`src/rtl/puf_response_collector_if.sv`:
```
// Handshake/bus bundle for puf_response_collector: start/seed request, PUF challenge/response,
// and the key word hand-off to the consumer.
interface puf_response_collector_if #(
  parameter int N     = 4,
  parameter int KEY_W = 16
);
  localparam int CNT_W = $clog2(KEY_W + 1);

  logic             start;
  logic [N-1:0]     seed;
  logic [N-1:0]     challenge;
  logic             puf_resp;
  logic             busy;
  logic [KEY_W-1:0] key;
  logic             key_valid;
  logic             key_ready;
  logic [CNT_W-1:0] unstable_cnt;

  modport master (
    output start, seed, puf_resp, key_ready,
    input  challenge, busy, key, key_valid, unstable_cnt
  );

  modport slave (
    input  start, seed, puf_resp, key_ready,
    output challenge, busy, key, key_valid, unstable_cnt
  );
endinterface

```
`src/rtl/puf_response_collector.sv`:
```
// Collects KEY_W majority-voted PUF response bits into a key word over a start/valid-ready handshake.
// Optional macro PUF_STABILITY_EN builds the non-unanimous-bit counter on unstable_cnt.
module puf_response_collector #(
  parameter int N      = 4,
  parameter int KEY_W  = 16,
  parameter int SETTLE = 4,
  parameter int VOTES  = 3
) (
  input logic                    clk,
  input logic                    rst,
  puf_response_collector_if.slave bus
);

  localparam int SW = $clog2(SETTLE + 1);
  localparam int VW = $clog2(VOTES + 1);
  localparam int BW = $clog2(KEY_W + 1);

  typedef enum logic [1:0] {
    IDLE   = 2'd0,
    APPLY  = 2'd1,
    SAMPLE = 2'd2,
    DONE   = 2'd3
  } state_t;

  state_t           state, state_next;
  logic [N-1:0]     challenge_q;
  logic [KEY_W-1:0] key_q;
  logic             key_valid_q;
  logic [SW-1:0]    settle_cnt;
  logic [VW-1:0]    vote_cnt;
  logic [VW-1:0]    ones_cnt;
  logic [BW-1:0]    bit_cnt;

  logic             accept;
  logic             sample;
  logic             decide;
  logic             settle_done;
  logic [VW-1:0]    ones_total;
  logic             bit_val;

  assign settle_done = (settle_cnt == SW'(SETTLE - 1));
  assign ones_total  = ones_cnt + VW'(bus.puf_resp);
  assign bit_val     = (ones_total > VW'(VOTES / 2));

  always_ff @(posedge clk or posedge rst) begin
    if (rst) state <= IDLE;
    else     state <= state_next;
  end

  always_comb begin
    state_next = state;
    accept     = 1'b0;
    sample     = 1'b0;
    decide     = 1'b0;
    case (state)
      IDLE: begin
        if (bus.start) begin
          accept     = 1'b1;
          state_next = APPLY;
        end
      end
      APPLY: begin
        if (settle_done) state_next = SAMPLE;
      end
      SAMPLE: begin
        sample = 1'b1;
        if (vote_cnt == VW'(VOTES - 1)) begin
          decide     = 1'b1;
          state_next = (bit_cnt == BW'(KEY_W - 1)) ? DONE : APPLY;
        end else begin
          state_next = APPLY;
        end
      end
      DONE: begin
        if (key_valid_q && bus.key_ready) state_next = IDLE;
      end
      default: state_next = IDLE;
    endcase
  end

  // key_valid is registered off the DONE state, so it lags DONE entry by one cycle
  // and DONE only exits once the consumer has actually seen it high.
  always_ff @(posedge clk or posedge rst) begin
    if (rst) begin
      challenge_q <= '0;
      key_q       <= '0;
      key_valid_q <= 1'b0;
      settle_cnt  <= '0;
      vote_cnt    <= '0;
      ones_cnt    <= '0;
      bit_cnt     <= '0;
    end else begin
      key_valid_q <= (state == DONE) && !(key_valid_q && bus.key_ready);
      if (accept) begin
        challenge_q <= bus.seed;
        key_q       <= '0;
        settle_cnt  <= '0;
        vote_cnt    <= '0;
        ones_cnt    <= '0;
        bit_cnt     <= '0;
      end
      if (state == APPLY) begin
        settle_cnt <= settle_done ? '0 : settle_cnt + SW'(1);
      end
      if (sample) begin
        if (decide) begin
          key_q       <= (key_q << 1) | KEY_W'(bit_val);
          challenge_q <= challenge_q + N'(1);
          vote_cnt    <= '0;
          ones_cnt    <= '0;
          bit_cnt     <= bit_cnt + BW'(1);
        end else begin
          vote_cnt <= vote_cnt + VW'(1);
          ones_cnt <= ones_total;
        end
      end
    end
  end

`ifdef PUF_STABILITY_EN
  logic [BW-1:0] unstable_q;
  logic          unanimous;

  assign unanimous = (ones_total == '0) || (ones_total == VW'(VOTES));

  always_ff @(posedge clk or posedge rst) begin
    if (rst) begin
      unstable_q <= '0;
    end else if (accept) begin
      unstable_q <= '0;
    end else if (decide && !unanimous) begin
      unstable_q <= unstable_q + BW'(1);
    end
  end

  assign bus.unstable_cnt = unstable_q;
`else
  assign bus.unstable_cnt = '0;
`endif

  assign bus.challenge = challenge_q;
  assign bus.key       = key_q;
  assign bus.key_valid = key_valid_q;
  assign bus.busy      = (state != IDLE);

endmodule

```
`src/flat_wrapper.sv`:
```
// flat-port wrapper written by rule: the top's interface ports become plain ports
module puf_response_collector_flat 
#(
  parameter int N      = 4,
  parameter int KEY_W  = 16,
  parameter int SETTLE = 4,
  parameter int VOTES  = 3
)
  (clk, rst, bus_start, bus_seed, bus_puf_resp, bus_key_ready, bus_challenge, bus_busy, bus_key, bus_key_valid, bus_unstable_cnt);
  puf_response_collector_if #(.N(N), .KEY_W(KEY_W)) bus_i ();
  input logic clk;
  input logic rst;
  input wire logic [$bits(bus_i.start)-1:0] bus_start;
  input wire logic [$bits(bus_i.seed)-1:0] bus_seed;
  input wire logic [$bits(bus_i.puf_resp)-1:0] bus_puf_resp;
  input wire logic [$bits(bus_i.key_ready)-1:0] bus_key_ready;
  output wire logic [$bits(bus_i.challenge)-1:0] bus_challenge;
  output wire logic [$bits(bus_i.busy)-1:0] bus_busy;
  output wire logic [$bits(bus_i.key)-1:0] bus_key;
  output wire logic [$bits(bus_i.key_valid)-1:0] bus_key_valid;
  output wire logic [$bits(bus_i.unstable_cnt)-1:0] bus_unstable_cnt;
  assign bus_i.start = bus_start;
  assign bus_i.seed = bus_seed;
  assign bus_i.puf_resp = bus_puf_resp;
  assign bus_i.key_ready = bus_key_ready;
  assign bus_challenge = bus_i.challenge;
  assign bus_busy = bus_i.busy;
  assign bus_key = bus_i.key;
  assign bus_key_valid = bus_i.key_valid;
  assign bus_unstable_cnt = bus_i.unstable_cnt;
  puf_response_collector #(.N(N), .KEY_W(KEY_W), .SETTLE(SETTLE), .VOTES(VOTES)) u_core (.clk(clk), .rst(rst), .bus(bus_i));
endmodule
```
`config.mk`:
```
export PLATFORM = ihp-sg13g2
export DESIGN_NAME = puf_response_collector_flat
export DESIGN_NICKNAME = d
export VERILOG_FILES = /design/src/rtl/puf_response_collector_if.sv /design/src/rtl/puf_response_collector.sv /design/src/flat_wrapper.sv
export SDC_FILE = /design/constraint.sdc
export NUM_CORES = 1
export LEC_CHECK = 0
export BUFFER_PORTS_ARGS = -buffer_cell sg13g2_buf_2
export CORE_MARGIN = 18
export CORE_UTILIZATION = 58
export DETAILED_ROUTE_END_ITERATION = 16
export GPL_ROUTABILITY_DRIVEN = 1
export PLACE_DENSITY = 0.95
export SLEW_MARGIN = 5
export SYNTH_ARGS = -nofsm -noshare
export SYNTH_HDL_FRONTEND = slang
export SYNTH_SLANG_ARGS = --single-unit
```
`constraint.sdc`:
```
create_clock -name clk -period 2.7 [get_ports clk]
set_clock_uncertainty 0.1 [all_clocks]
set_input_delay 0.135 -clock clk [delete_from_list [all_inputs] [get_ports clk]]
set_output_delay 0.135 -clock clk [all_outputs]
set_load 0.1 [all_outputs]
```
=== Yosys cells after proc, flatten, opt, wreduce, memory -nomap -nowiden ===
Index checks and enable logic that the tools add are counted.
W data, S select, Z words.

* $lt $le $gt $ge: 1
* Eq/ne operators: 9
* $add $sub $neg: 5
* Bitwise gates (word level): 1
* Reduce and logical (&&, ||, !) cells: 8
* Multiplexer cells: 28

{| class="wikitable"
|+ Operator list
! kind !! number
|-
| $mux W16 || 3
|-
| $mux W2 || 10
|-
| $or A16 B1 Y16 || 1
|-
| $mux W5 || 3
|-
| $mux W4 || 3
|-
| $mux W3 || 3
|-
| $pmux W2 S4 || 1
|-
| $eq A2 B2 Y1 const B || 3
|-
| $reduce_bool A2 Y1 || 3
|-
| $add A5 B1 Y5 const B || 1
|-
| $eq A5 B4 Y1 const B || 1
|-
| $mux W1 || 5
|-
| $add A4 B1 Y4 const B || 1
|-
| $ne A2 B1 Y1 const B || 2
|-
| $add A3 B1 Y3 const B || 1
|-
| $eq A3 B2 Y1 const B || 1
|-
| $reduce_and A3 Y1 || 1
|-
| $add A2 B1 Y2 || 1
|-
| $add A2 B1 Y2 const B || 1
|-
| $eq A2 B1 Y1 const B || 1
|-
| $gt A2 B1 Y1 const B || 1
|-
| $logic_and A1 B1 Y1 || 2
|-
| $logic_not A2 Y1 || 1
|-
| $ne A2 B2 Y1 const B || 1
|-
| $logic_not A1 Y1 || 1
|}

* Flip-flop bits (word level): 35
* Output and inout bits: 27
* Word-level logic and storage cells: 60

=== Longest topological paths before layout ===
Gate-level depths: netlist (run 1).

* Depth in word-level cells: 5
* Depth in mapped cells: 7
* Gate-level depth less buffers: 4

=== Worst setup path after synthesis (run 1) ===
No wires, ideal clock.

* Path type: reg-to-reg
* From: reg u_core.challenge_q[0] (netlist: u_core.bus.challenge[0])
* To: reg u_core.challenge_q[3] (netlist: u_core.bus.challenge[3])
* Library setup time: 0.122 ns
* Setup slack: 1.501 ns
* Stages on the path, launching flop included: 5
* Arrival: 0.977 ns
* Period minus slack after synthesis: 1.199 ns
* Data required time: 2.478 ns
* Path through: dfrbpq_1 -> and2_1 -> nand4_1 -> o21ai_1 -> nand2b_1

* Word-level cells in the longest chain between the ends: 3

{| class="wikitable"
|+ Ends and longest elaborated chain
! element !! RTL line !! source
|-
| start: declaration || puf_response_collector.sv:26 || <nowiki>logic [N-1:0] challenge_q;</nowiki>
|-
| start signal: assignment || puf_response_collector.sv:95 || <nowiki>challenge_q <= bus.seed;</nowiki>
|-
| start signal: assignment || puf_response_collector.sv:108 || <nowiki>challenge_q <= challenge_q + N'(1);</nowiki>
|-
| $add A4 B1 Y4 || puf_response_collector.sv:108 ||
|-
| $mux W4 || puf_response_collector.sv:106 || <nowiki>if (decide) begin</nowiki>
|-
| $mux W4 || puf_response_collector.sv:105 || <nowiki>if (sample) begin</nowiki>
|}

Every way passes these cells.
A chain may end at the register's enable or synchronous reset.

=== Final worst setup path (run 1) ===
* From: reg u_core.state[1]
* To: reg u_core.bit_cnt[0]

* Word-level cells in the longest chain between the ends: 5

{| class="wikitable"
|+ Ends and longest elaborated chain
! element !! RTL line !! source
|-
| start: declaration || puf_response_collector.sv:25 || <nowiki>state_t state, state_next;</nowiki>
|-
| start signal: assignment || puf_response_collector.sv:47 || <nowiki>else state <= state_next;</nowiki>
|-
| $logic_not A2 Y1 || puf_response_collector.sv:55 || <nowiki>case (state)</nowiki>
|-
| $mux W1 || puf_response_collector.sv:55 ||
|-
| $mux W5 || puf_response_collector.sv:94 || <nowiki>if (accept) begin</nowiki>
|-
| $mux W5 || puf_response_collector.sv:106 ||
|-
| $mux W5 * || puf_response_collector.sv:105 ||
|-
| end signal: assignment || puf_response_collector.sv:111 || <nowiki>bit_cnt <= bit_cnt + BW'(1);</nowiki>
|-
| end: declaration || puf_response_collector.sv:32 || <nowiki>logic [BW-1:0] bit_cnt;</nowiki>
|}

Mark *: on every way between the ends. The rest lies on a longest branch, timed or not.

==> impl_metrics.env, run 1 <==
export IMPL_status="completed"
export IMPL_cp_arrival_ns=1.30
export IMPL_final_cells=210
export IMPL_synthFlopType="dfrbpq_1"
export IMPL_crit_path_start_kind="flip-flop"
export IMPL_synth_area_leader_cell="dfrbpq_1"
export IMPL_drt_pre_antenna_iters=4
export IMPL_whs_ns=0.0499
export IMPL_synth_comb_area_leader="simple AND/OR/NAND/NOR gates"
export IMPL_yosysMostFrequentCell="dfrbpq_1"
export IMPL_maxCapViolations=0
export IMPL_holdPathEnd="u_core.bus.challenge[1]"
export IMPL_n_antenna_cell=0
export IMPL_seq_area_frac_synth=0.592
export IMPL_slew_headroom=0.878
export IMPL_die_area_um2=11400
export IMPL_reg2reg_from="u_core.state[1]"
export IMPL_io_pins=36
export IMPL_yosys_top_cells_count="dfrbpq_1, inv_1, a22oi_1"
export IMPL_drv_fanout=0
export IMPL_synth_cell_type_count=25
export IMPL_syn_area_um2=2900
export IMPL_place_hpwl_um=3910
export IMPL_clock_fmax_mhz=756
export IMPL_dieWidth_um=107
export IMPL_core_area_um2=4770
export IMPL_crit_path_max_fanout=8
export IMPL_synth_compound_area_frac=0.134
export IMPL_io_buffers=30
export IMPL_period_share=0.490
export IMPL_critical_path_class="flip-flop to flip-flop"
export IMPL_ant_nets=0
export IMPL_critPathCaptureType="flip-flop"
export IMPL_nWellTaps=0
export IMPL_hold_class="primary input to flip-flop"
export IMPL_ys_top_cells_by_area="dfrbpq_1, a22oi_1, inv_1"
export IMPL_wirelength_um=5210
export IMPL_cts_root_buf="buf_4"
export IMPL_drc=0
export IMPL_drt_iter0_markers=75
export IMPL_final_cell_area_um2=3310
export IMPL_reg2reg_to="u_core.bit_cnt[0]"
export IMPL_drive_above_1_share=0.200
export IMPL_hold_viol=0
export IMPL_clkSinkCount=35
export IMPL_synth_cells=162
export IMPL_synthMuxAreaShare=0.0313
export IMPL_num_vias=1244
export IMPL_synthToLayoutAreaGrowth_pct=14.3
export IMPL_rows=18
export IMPL_n_fill_cell=212
export IMPL_p_leak_nw=111
export IMPL_h_tree_depth=3
export IMPL_wire_per_inst_um=24.8
export IMPL_cts_resized=0
export IMPL_die_y_um=107
export IMPL_insertion_delay_ns=0.21
export IMPL_synth_warnings=1
export IMPL_cts_tree="done"
export IMPL_ys_ff_latch=35
export IMPL_grt_pass1_vias=1331
export IMPL_synth_area_per_cell_um2=17.9
export IMPL_min_period_ns=1.32
export IMPL_yosys_area_share_simple=0.142
export IMPL_cts_buffer_depth=2
export IMPL_rsz0062_at_grt="false"
export IMPL_holdPathStages=3
export IMPL_worstRegToRegCells=6
export IMPL_grt_max_degree=9
export IMPL_finalSetupTns_ns=0
export IMPL_final_core_utilization=0.695
export IMPL_grt_overflow=0
export IMPL_slew_violations=0
export IMPL_cts_reportedPaths_clkPinSlew_ns=0.04
export IMPL_synthXorXnorAreaFrac=0.00501
export IMPL_worstMarginPinSlew_ns=0.305
export IMPL_setup_viol=0
export IMPL_fin_nets=216
export IMPL_vdd_ir_drop_max_mv=3.34
export IMPL_gp_congestion=0.498
export IMPL_start_util=0.608
export IMPL_dp_cells=195
export IMPL_grt_pass1_wl_um=8350
export IMPL_hold_start="bus_seed[1]"
export IMPL_r2r_slack_ns=1.38
export IMPL_via_per_inst=5.92
export IMPL_grt_usage=0.0690
export IMPL_p_per_area_nw_per_um2=303
export IMPL_synth_top_area_share=0.592
export IMPL_antenna_found_initial=0
export IMPL_critPathRequiredTime_ns=2.68
export IMPL_placed_area_um2=3140
export IMPL_cts_buffers=9
==> through the flow <==
| stage | worst slack, ns | total power [mW] |
|---|---|---|
| after floorplan | 1.50 | 0.752 |
| after global placement | 1.50 | 0.763 |
| after detailed placement | 1.39 | 0.764 |
| after CTS | 1.38 | 1.01 |
| after global routing | 1.27 | 1.03 |
| final | 1.38 | 1.00 |
==> cell type report <==
class / count / area [µm²] / share of cell area
tie: 5 / 36.3 / 0.0109
clock buffer: 9 / 131 / 0.0394
inverter: 24 / 131 / 0.0394
multi-input combinational: 90 / 907 / 0.274
sequential: 35 / 1710 / 0.517
timing repair buffer: 42 / 368 / 0.111
clock inverter: 5 / 27.2 / 0.00821
==> worst max-delay path, cell delays in order (launching register included) <==
cell      delay, ns
dfrbpq_1       0.20
nor2b_2        0.10
buf_1          0.13
a22oi_1        0.28
buf_1          0.23
nand2_1        0.10
o21ai_1        0.05
==> state kept, by name, indices dropped and copies added (netlist names) <==
signal                count
u_core.bus.key           16
u_core.state              2
u_core.bus.key_valid      1
u_core.bus.challenge      4
u_core.settle_cnt         3
u_core.bit_cnt            5
u_core.vote_cnt           2
u_core.ones_cnt           2
==> cells in the final DEF (no fill, tap or decap) <==
| cell type | instances |
|---|---|
| dfrbpq_1 | 35 |
| nand4_1 | 3 |
| buf_4 | 9 |
| nand2b_1 | 3 |
| a21o_1 | 3 |
| nand2_1 | 10 |
| xor2_1 | 1 |
| nor3_1 | 1 |
| nor2_2 | 1 |
| dlygate4sd3_1 | 1 |
| buf_2 | 30 |
| nor2b_2 | 2 |
| a21oi_1 | 3 |
| and2_1 | 3 |
| nor2_1 | 5 |
| or3_1 | 1 |
| tielo | 5 |
| mux2_1 | 5 |
| nand3_1 | 14 |
| buf_1 | 11 |
| a22oi_1 | 19 |
| inv_1 | 29 |
| nand3b_1 | 1 |
| o21ai_1 | 13 |
| nor2b_1 | 2 |
==> worst max path at each step <==
stage / depth (start not counted) / start / slack, ns / end
2_1_floorplan: 4 / u_core.bus.challenge[0] / 1.50 / u_core.bus.challenge[3]
3_3_place_gp: 6 / u_core.state[1] / 1.50 / u_core.bit_cnt[0]
6_report: 6 / u_core.state[1] / 1.38 / u_core.bit_cnt[0]
3_5_place_dp: 6 / u_core.state[1] / 1.39 / u_core.bit_cnt[0]
5_1_grt: 6 / u_core.state[1] / 1.27 / u_core.bit_cnt[0]
4_1_cts: 6 / u_core.state[1] / 1.38 / u_core.bit_cnt[0]
==> logic make-up (layout without fill, tap and decap cells) <==
group / count (synthesis) / in the layout
mux: 5 / 5
xor+xnor: 1 / 1
compound gates: 38 / 38
simple gates: 46 / 46
flops: 35 / 35
other cells: 1 / 5
buf+inv: 36 / 80
==> what timing repair did <==
item / CTS / global route
setup buffers: 0 / 0
hold buffers: 1 / 0
endpoints found under the hold margin: 1 / 0
==> where the power goes <==
| group | switching, mW | total (mW) | internal, mW |
|---|---|---|---|
| clock | 0.118 | 0.246 | 0.128 |
| sequential | 0.00322 | 0.701 | 0.697 |
| combinational | 0.0469 | 0.0573 | 0.0104 |
==> layer usage <==
metal / part of all wire / GRT usage / wire length (µm) / up-vias
Metal3: 0.42 / 0.104 / 2200 / 31
Metal4: 0.018 / 0 / 95 / 0
Metal2: 0.56 / 0.181 / 2910 / 552
Metal1: - / - / - / 661
Metal5: 0 / 0 / 0 / -
(Power assumes the default switching activity.)
==> run 2: changes to the inputs <==
- ABC_AREA: unset -> 1
- CORE_ASPECT_RATIO: unset -> 0.75
- CORE_UTILIZATION: 58 -> 48
- PLACE_DENSITY: 0.95 -> 0.88
- clock period: 2.7 -> 1.17 ns (I/O delays scaled with it)
==> impl_metrics.env, run 2 <==
export IMPL_slew_violations=0
export IMPL_dieWidth_um=124
export IMPL_drc=0
export IMPL_n_fill_cell=283
export IMPL_grt_max_degree=9
export IMPL_core_area_um2=5640
export IMPL_min_period_ns=1.15
export IMPL_reg2reg_from="u_core.state[1]"
export IMPL_place_hpwl_um=3710
export IMPL_synth_area_per_cell_um2=16.3
export IMPL_hold_start="bus_start"
export IMPL_ys_top_cells_by_area="dfrbpq_1, nand2_1, o21ai_1"
export IMPL_cp_arrival_ns=1.15
export IMPL_io_buffers=30
export IMPL_synth_warnings=1
export IMPL_cts_buffer_depth=2
export IMPL_final_cell_mix="buf_2, dfrbpq_1, nand2_1"
export IMPL_cts_tree="done"
export IMPL_grt_pass1_vias=1350
export IMPL_wire_per_inst_um=20.8
export IMPL_synthToLayoutAreaGrowth_pct=24.7
export IMPL_final_core_utilization=0.622
export IMPL_n_antenna_cell=0
export IMPL_die_y_um=102
export IMPL_cts_root_buf="buf_4"
export IMPL_nWellTaps=0
export IMPL_mostFrequentLayoutCell="buf_2"
export IMPL_vdd_ir_drop_max_mv=4.79
export IMPL_period_share=0.986
export IMPL_sw_frac_of_total=0.197
export IMPL_fin_nets=246
export IMPL_drt_iter0_markers=108
export IMPL_drt_pre_antenna_iters=4
export IMPL_grt_overflow=0
export IMPL_antenna_found_initial=0
export IMPL_p_sw_uw=473
export IMPL_cts_reportedPaths_clkPinSlew_ns=0.04
export IMPL_yosys_area_share_simple=0.167
export IMPL_placed_area_um2=3170
export IMPL_clock_fmax_mhz=867
export IMPL_num_vias=1293
export IMPL_synth_compound_area_frac=0.130
export IMPL_synthXorXnorAreaFrac=0.0103
export IMPL_critical_path_class="flip-flop to flip-flop"
export IMPL_clkSinkCount=35
export IMPL_ant_nets=0
export IMPL_worstMarginPinSlew_ns=0.231
export IMPL_rsz0062_at_grt="true"
export IMPL_rows=17
export IMPL_cts_buffers=9
export IMPL_drive_above_1_share=0.240
export IMPL_syn_area_um2=2810
export IMPL_synth_top_area_share=0.609
export IMPL_die_area_um2=12700
export IMPL_p_per_area_nw_per_um2=683
export IMPL_via_per_inst=5.34
export IMPL_clkPwrFrac=0.253
export IMPL_synth_cell_type_count=21
export IMPL_ys_ff_latch=35
export IMPL_crit_path_start_kind="flip-flop"
export IMPL_critPathCaptureType="flip-flop"
export IMPL_p_int_mw=1.92
export IMPL_p_comb_frac=0.089
export IMPL_yosysMostFrequentCell="dfrbpq_1"
export IMPL_gp_congestion=0.482
export IMPL_maxCapViolations=0
export IMPL_seq_area_frac_synth=0.609
export IMPL_wirelength_um=5030
export IMPL_hold_viol=0
export IMPL_synth_cells=173
export IMPL_final_cell_area_um2=3510
export IMPL_synth_comb_area_leader="simple AND/OR/NAND/NOR gates"
export IMPL_status="completed"
export IMPL_crit_path_max_fanout=5
export IMPL_io_pins=36
export IMPL_insertion_delay_ns=0.22
export IMPL_largest_reg_flops=16
export IMPL_drv_fanout=0
export IMPL_synthFlopType="dfrbpq_1"
export IMPL_critPathRequiredTime_ns=1.17
export IMPL_synth_area_leader_cell="dfrbpq_1"
export IMPL_h_tree_depth=3
export IMPL_hold_class="primary input to flip-flop"
export IMPL_synthMuxAreaShare=0
export IMPL_start_util=0.499
export IMPL_yosys_top_cells_count="dfrbpq_1, nand2_1, inv_1"
export IMPL_slew_headroom=0.908
export IMPL_p_leak_nw=155
export IMPL_pwr_share_seq=0.658
export IMPL_grt_usage=0.0574
export IMPL_setup_viol=0
export IMPL_grt_pass1_wl_um=8110
export IMPL_critPathLaunch="u_core.state[1]"
==> run 2: cell count changes after synthesis, moves of 3 or more <==
cell / delta
a22oi_1: -15
o21ai_1: +11
mux2_1: -5
nand4_1: -3
buf_2: -3
nand3_1: -8
a21oi_1: +7
nand2_1: +24
inv_1: +5
==> run 2: through the flow <==
| step | cells | hold WS (ns) | worst slack, ns | setup TNS, ns | power [mW] |
|---|---|---|---|---|---|
| floorplan | 177 | 0.0495 | 0.00352 | 0 | 1.75 |
| global placement | 214 | 0.118 | 0.0837 | 0 | 1.79 |
| detailed placement | 214 | 0.121 | 0.0117 | 0 | 1.79 |
| CTS | 236 | 0.0613 | 0.0442 | 0 | 2.40 |
| global route | 242 | 0.0872 | -0.0802 | -0.212 | 2.46 |
| finish | 242 | 0.0721 | 0.0162 | 0 | 2.40 |
==> run 2: cell type report <==
class,instances,area [µm²],share of cell area
Clock inverter,5,27.2,0.00776
Timing Repair Buffer,56,526,0.150
Sequential cell,35,1720,0.490
Multi-Input combinational cell,99,871,0.248
Tie cell,5,36.3,0.0103
Clock buffer,11,145,0.0414
Inverter,31,185,0.0527
==> run 2: critical path, cell delays in order, from the launching register on <==
cell	delay, ns
dfrbpq_2	0.22
inv_4	0.03
nor3_2	0.12
nand3_1	0.16
nor3_2	0.17
nand3_1	0.14
a21oi_1	0.09
==> run 2: power by group through the flow <==
stage | Sequential, mW | Clock, mW | Combinational, mW
finish | 1.58 | 0.607 | 0.214
CTS | 1.58 | 0.612 | 0.214
floorplan | 1.68 | 0 | 0.0710
global route | 1.58 | 0.659 | 0.225
detailed placement | 1.59 | 0 | 0.201
global placement | 1.59 | 0 | 0.200
==> run 2: timing repair <==
| item | CTS | global route |
|---|---|---|
| setup endpoints to repair | 7 | 26 |
| hold buffers | 6 | 0 |
| pin swaps | 0 | 4 |
| hold endpoints to repair | 6 | 0 |
| resized for setup | 2 | 9 |
| setup buffers | 0 | 6 |
==> run 2: logic make-up after synthesis <==
logic type / Yosys count
simple gates: 58
compound gates: 39
buf+inv: 38
flops: 35
xor+xnor: 2
other cells: 1
==> run 2: layer usage <==
layer,wire (µm),part of all wire,GRT usage,up-vias
Metal5,0,0,0,-
Metal4,28,0.0056,0,0
Metal3,2340,0.46,0.0946,6
Metal2,2670,0.53,0.141,578
Metal1,-,-,-,709
==> run 2: path summary, 6_finish.rpt <==
kind / end / cells after the start / slack, ns
worst max-delay path: u_core.state[1] / 6 / 0.02
max in group asynchronous: u_core.bus.key[13] / 3 / 0.59
worst min-delay path: u_core.bus.challenge[1] / 5 / 0.07
min in group asynchronous: u_core.bus.key[2] / 2 / 0.08
worst min register to register: u_core.settle_cnt[2] / 2 / 0.18
worst max register to register: u_core.state[1] / 6 / 0.02
==> run 3: changes to the inputs <==
- BUFFER_PORTS_ARGS: -buffer_cell sg13g2_buf_2 -> -buffer_cell sg13g2_buf_4
==> impl_metrics.env, run 3 (synthesis results as in run 2) <==
export IMPL_place_ws_ns=0.0194
export IMPL_p_leak_nw=148
export IMPL_clkSinkCount=35
export IMPL_fin_ws_ns=0.0353
export IMPL_worstMarginPinSlew_ns=0.229
export IMPL_via_per_inst=5.36
export IMPL_crit_buf_inv=2
export IMPL_mostFrequentLayoutCell="buf_4"
export IMPL_maxCapViolations=0
export IMPL_final_cell_mix="buf_4, inv_1, nand2_1, dfrbpq_1, o21ai_1"
export IMPL_fin_nets=245
export IMPL_clock_fmax_mhz=881
export IMPL_critPathCaptureType="flip-flop"
export IMPL_die_area_um2=12700
export IMPL_hold_viol=0
export IMPL_slew_violations=0
export IMPL_cp_arrival_ns=1.14
export IMPL_start_util=0.499
export IMPL_min_period_ns=1.13
export IMPL_cpMaxStageDelayCell="dfrbpq_2"
export IMPL_dieWidth_um=124
export IMPL_wirelength_um=5090
export IMPL_num_vias=1292
export IMPL_antenna_found_initial=0
export IMPL_grt_usage=0.0586
export IMPL_rsz0062_at_grt="true"
export IMPL_insertion_delay_ns=0.22
export IMPL_die_y_um=102
export IMPL_crit_path_max_fanout=5
export IMPL_h_tree_depth=3
export IMPL_core_area_um2=5640
export IMPL_grt_max_degree=9
export IMPL_gp_congestion=0.483
export IMPL_finalPower_mw=2.41
export IMPL_max_stage_delay_ns=0.22
export IMPL_period_share=0.970
export IMPL_cts_tree="done"
export IMPL_grt_overflow=0
export IMPL_cts_reportedPaths_clkPinSlew_ns=0.04
export IMPL_nWellTaps=0
export IMPL_status="completed"
export IMPL_grt_pass1_vias=1390
export IMPL_drc=0
export IMPL_drv_fanout=0
export IMPL_p_per_area_nw_per_um2=656
export IMPL_cp_top_family="simple AND/OR/NAND/NOR gates"
export IMPL_hold_class="primary input to asynchronous set/reset pin"
export IMPL_final_core_utilization=0.650
export IMPL_drive_above_1_share=0.220
export IMPL_largest_reg_flops=16
export IMPL_synthToLayoutAreaGrowth_pct=30.3
export IMPL_path_cells="inv_4 -> nor3_2 -> nand3_1 -> nor3_2 -> buf_1 -> nand2_2 -> nand3_1 -> nand2_1"
export IMPL_crit_path_start_kind="flip-flop"
export IMPL_io_buffers=30
export IMPL_cts_root_buf="buf_4"
export IMPL_slew_headroom=0.909
export IMPL_drt_pre_antenna_iters=4
export IMPL_critPathRequiredTime_ns=1.17
export IMPL_setup_viol=0
export IMPL_grt_pass1_wl_um=8310
export IMPL_rows=17
export IMPL_dp_cells=214
export IMPL_critical_path_class="flip-flop to flip-flop"
export IMPL_n_antenna_cell=0
export IMPL_cts_buffer_depth=2
export IMPL_io_pins=36
export IMPL_cts_buffers=9
export IMPL_final_cells=241
export IMPL_place_hpwl_um=3790
export IMPL_ant_nets=0
export IMPL_wire_per_inst_um=21.1
export IMPL_drt_iter0_markers=97
export IMPL_vdd_ir_drop_max_mv=4.64
## run 3: cell count changes in the layout (fill, tap and decap cells not counted), sizes merged
cell and change:
buf -1
## run 3: worst reg2reg max path, delay by kind of cell (launching register included)
kind          cells  stage delay (ns)
simple gates      6             0.56
flops             1             0.22
buf+inv           2             0.14
## run 3: repair_timing
action                                  in CTS  in global routing
gates resized for setup                      0                  4
setup buffers                                0                  5
endpoints found under the setup margin       0                 22
endpoints found under the hold margin        6                  0
hold buffers                                 6                  0
## run 3: area by class of cell
cell class	count	area, µm²
inverter	31	178
fill	281	1980
tie	5	36.3
clock buffer	11	145
clock inverter	5	27.2
multi-input combinational	99	871
timing repair buffer	55	689
sequential	35	1720
## run 3: path summary, 6_finish.rpt
kind / from / end / slack (ns) / cells past startpoint
worst max-delay path: u_core.state[1] / u_core.bit_cnt[4] / 0.04 / 8
worst min-delay path: rst / u_core.ones_cnt[0] / 0.08 / 2
worst max register to register: u_core.state[1] / u_core.bit_cnt[4] / 0.04 / 8
worst min register to register: u_core.settle_cnt[2] / u_core.settle_cnt[2] / 0.19 / 2
max in group asynchronous: rst / u_core.bit_cnt[3] / 0.60 / 3
min in group clk: bus_start / u_core.bus.challenge[1] / 0.10 / 5
## run 3: per-layer routing
metal,global-route usage,routed length [µm]
Metal2,0.143,2710
Metal4,0.00149,107
Metal3,0.0958,2270
Metal5,0,0
## run 3: through the flow
step | TNS (ns) | hold WS, ns | cell area, µm²
CTS | 0 | 0.0719 | 3620
finish | 0 | 0.0754 | 3670
global placement | 0 | 0.130 | 3350
detailed placement | 0 | 0.129 | 3350
global route | -0.0581 | 0.0800 | 3670
floorplan | 0 | 0.0495 | 2850
## run 3: where the power goes
group / switching [mW] / total (mW) / internal (mW)
clock network: 0.281 / 0.594 / 0.313
logic: 0.168 / 0.233 / 0.0649
registers: 0.0157 / 1.58 / 1.56
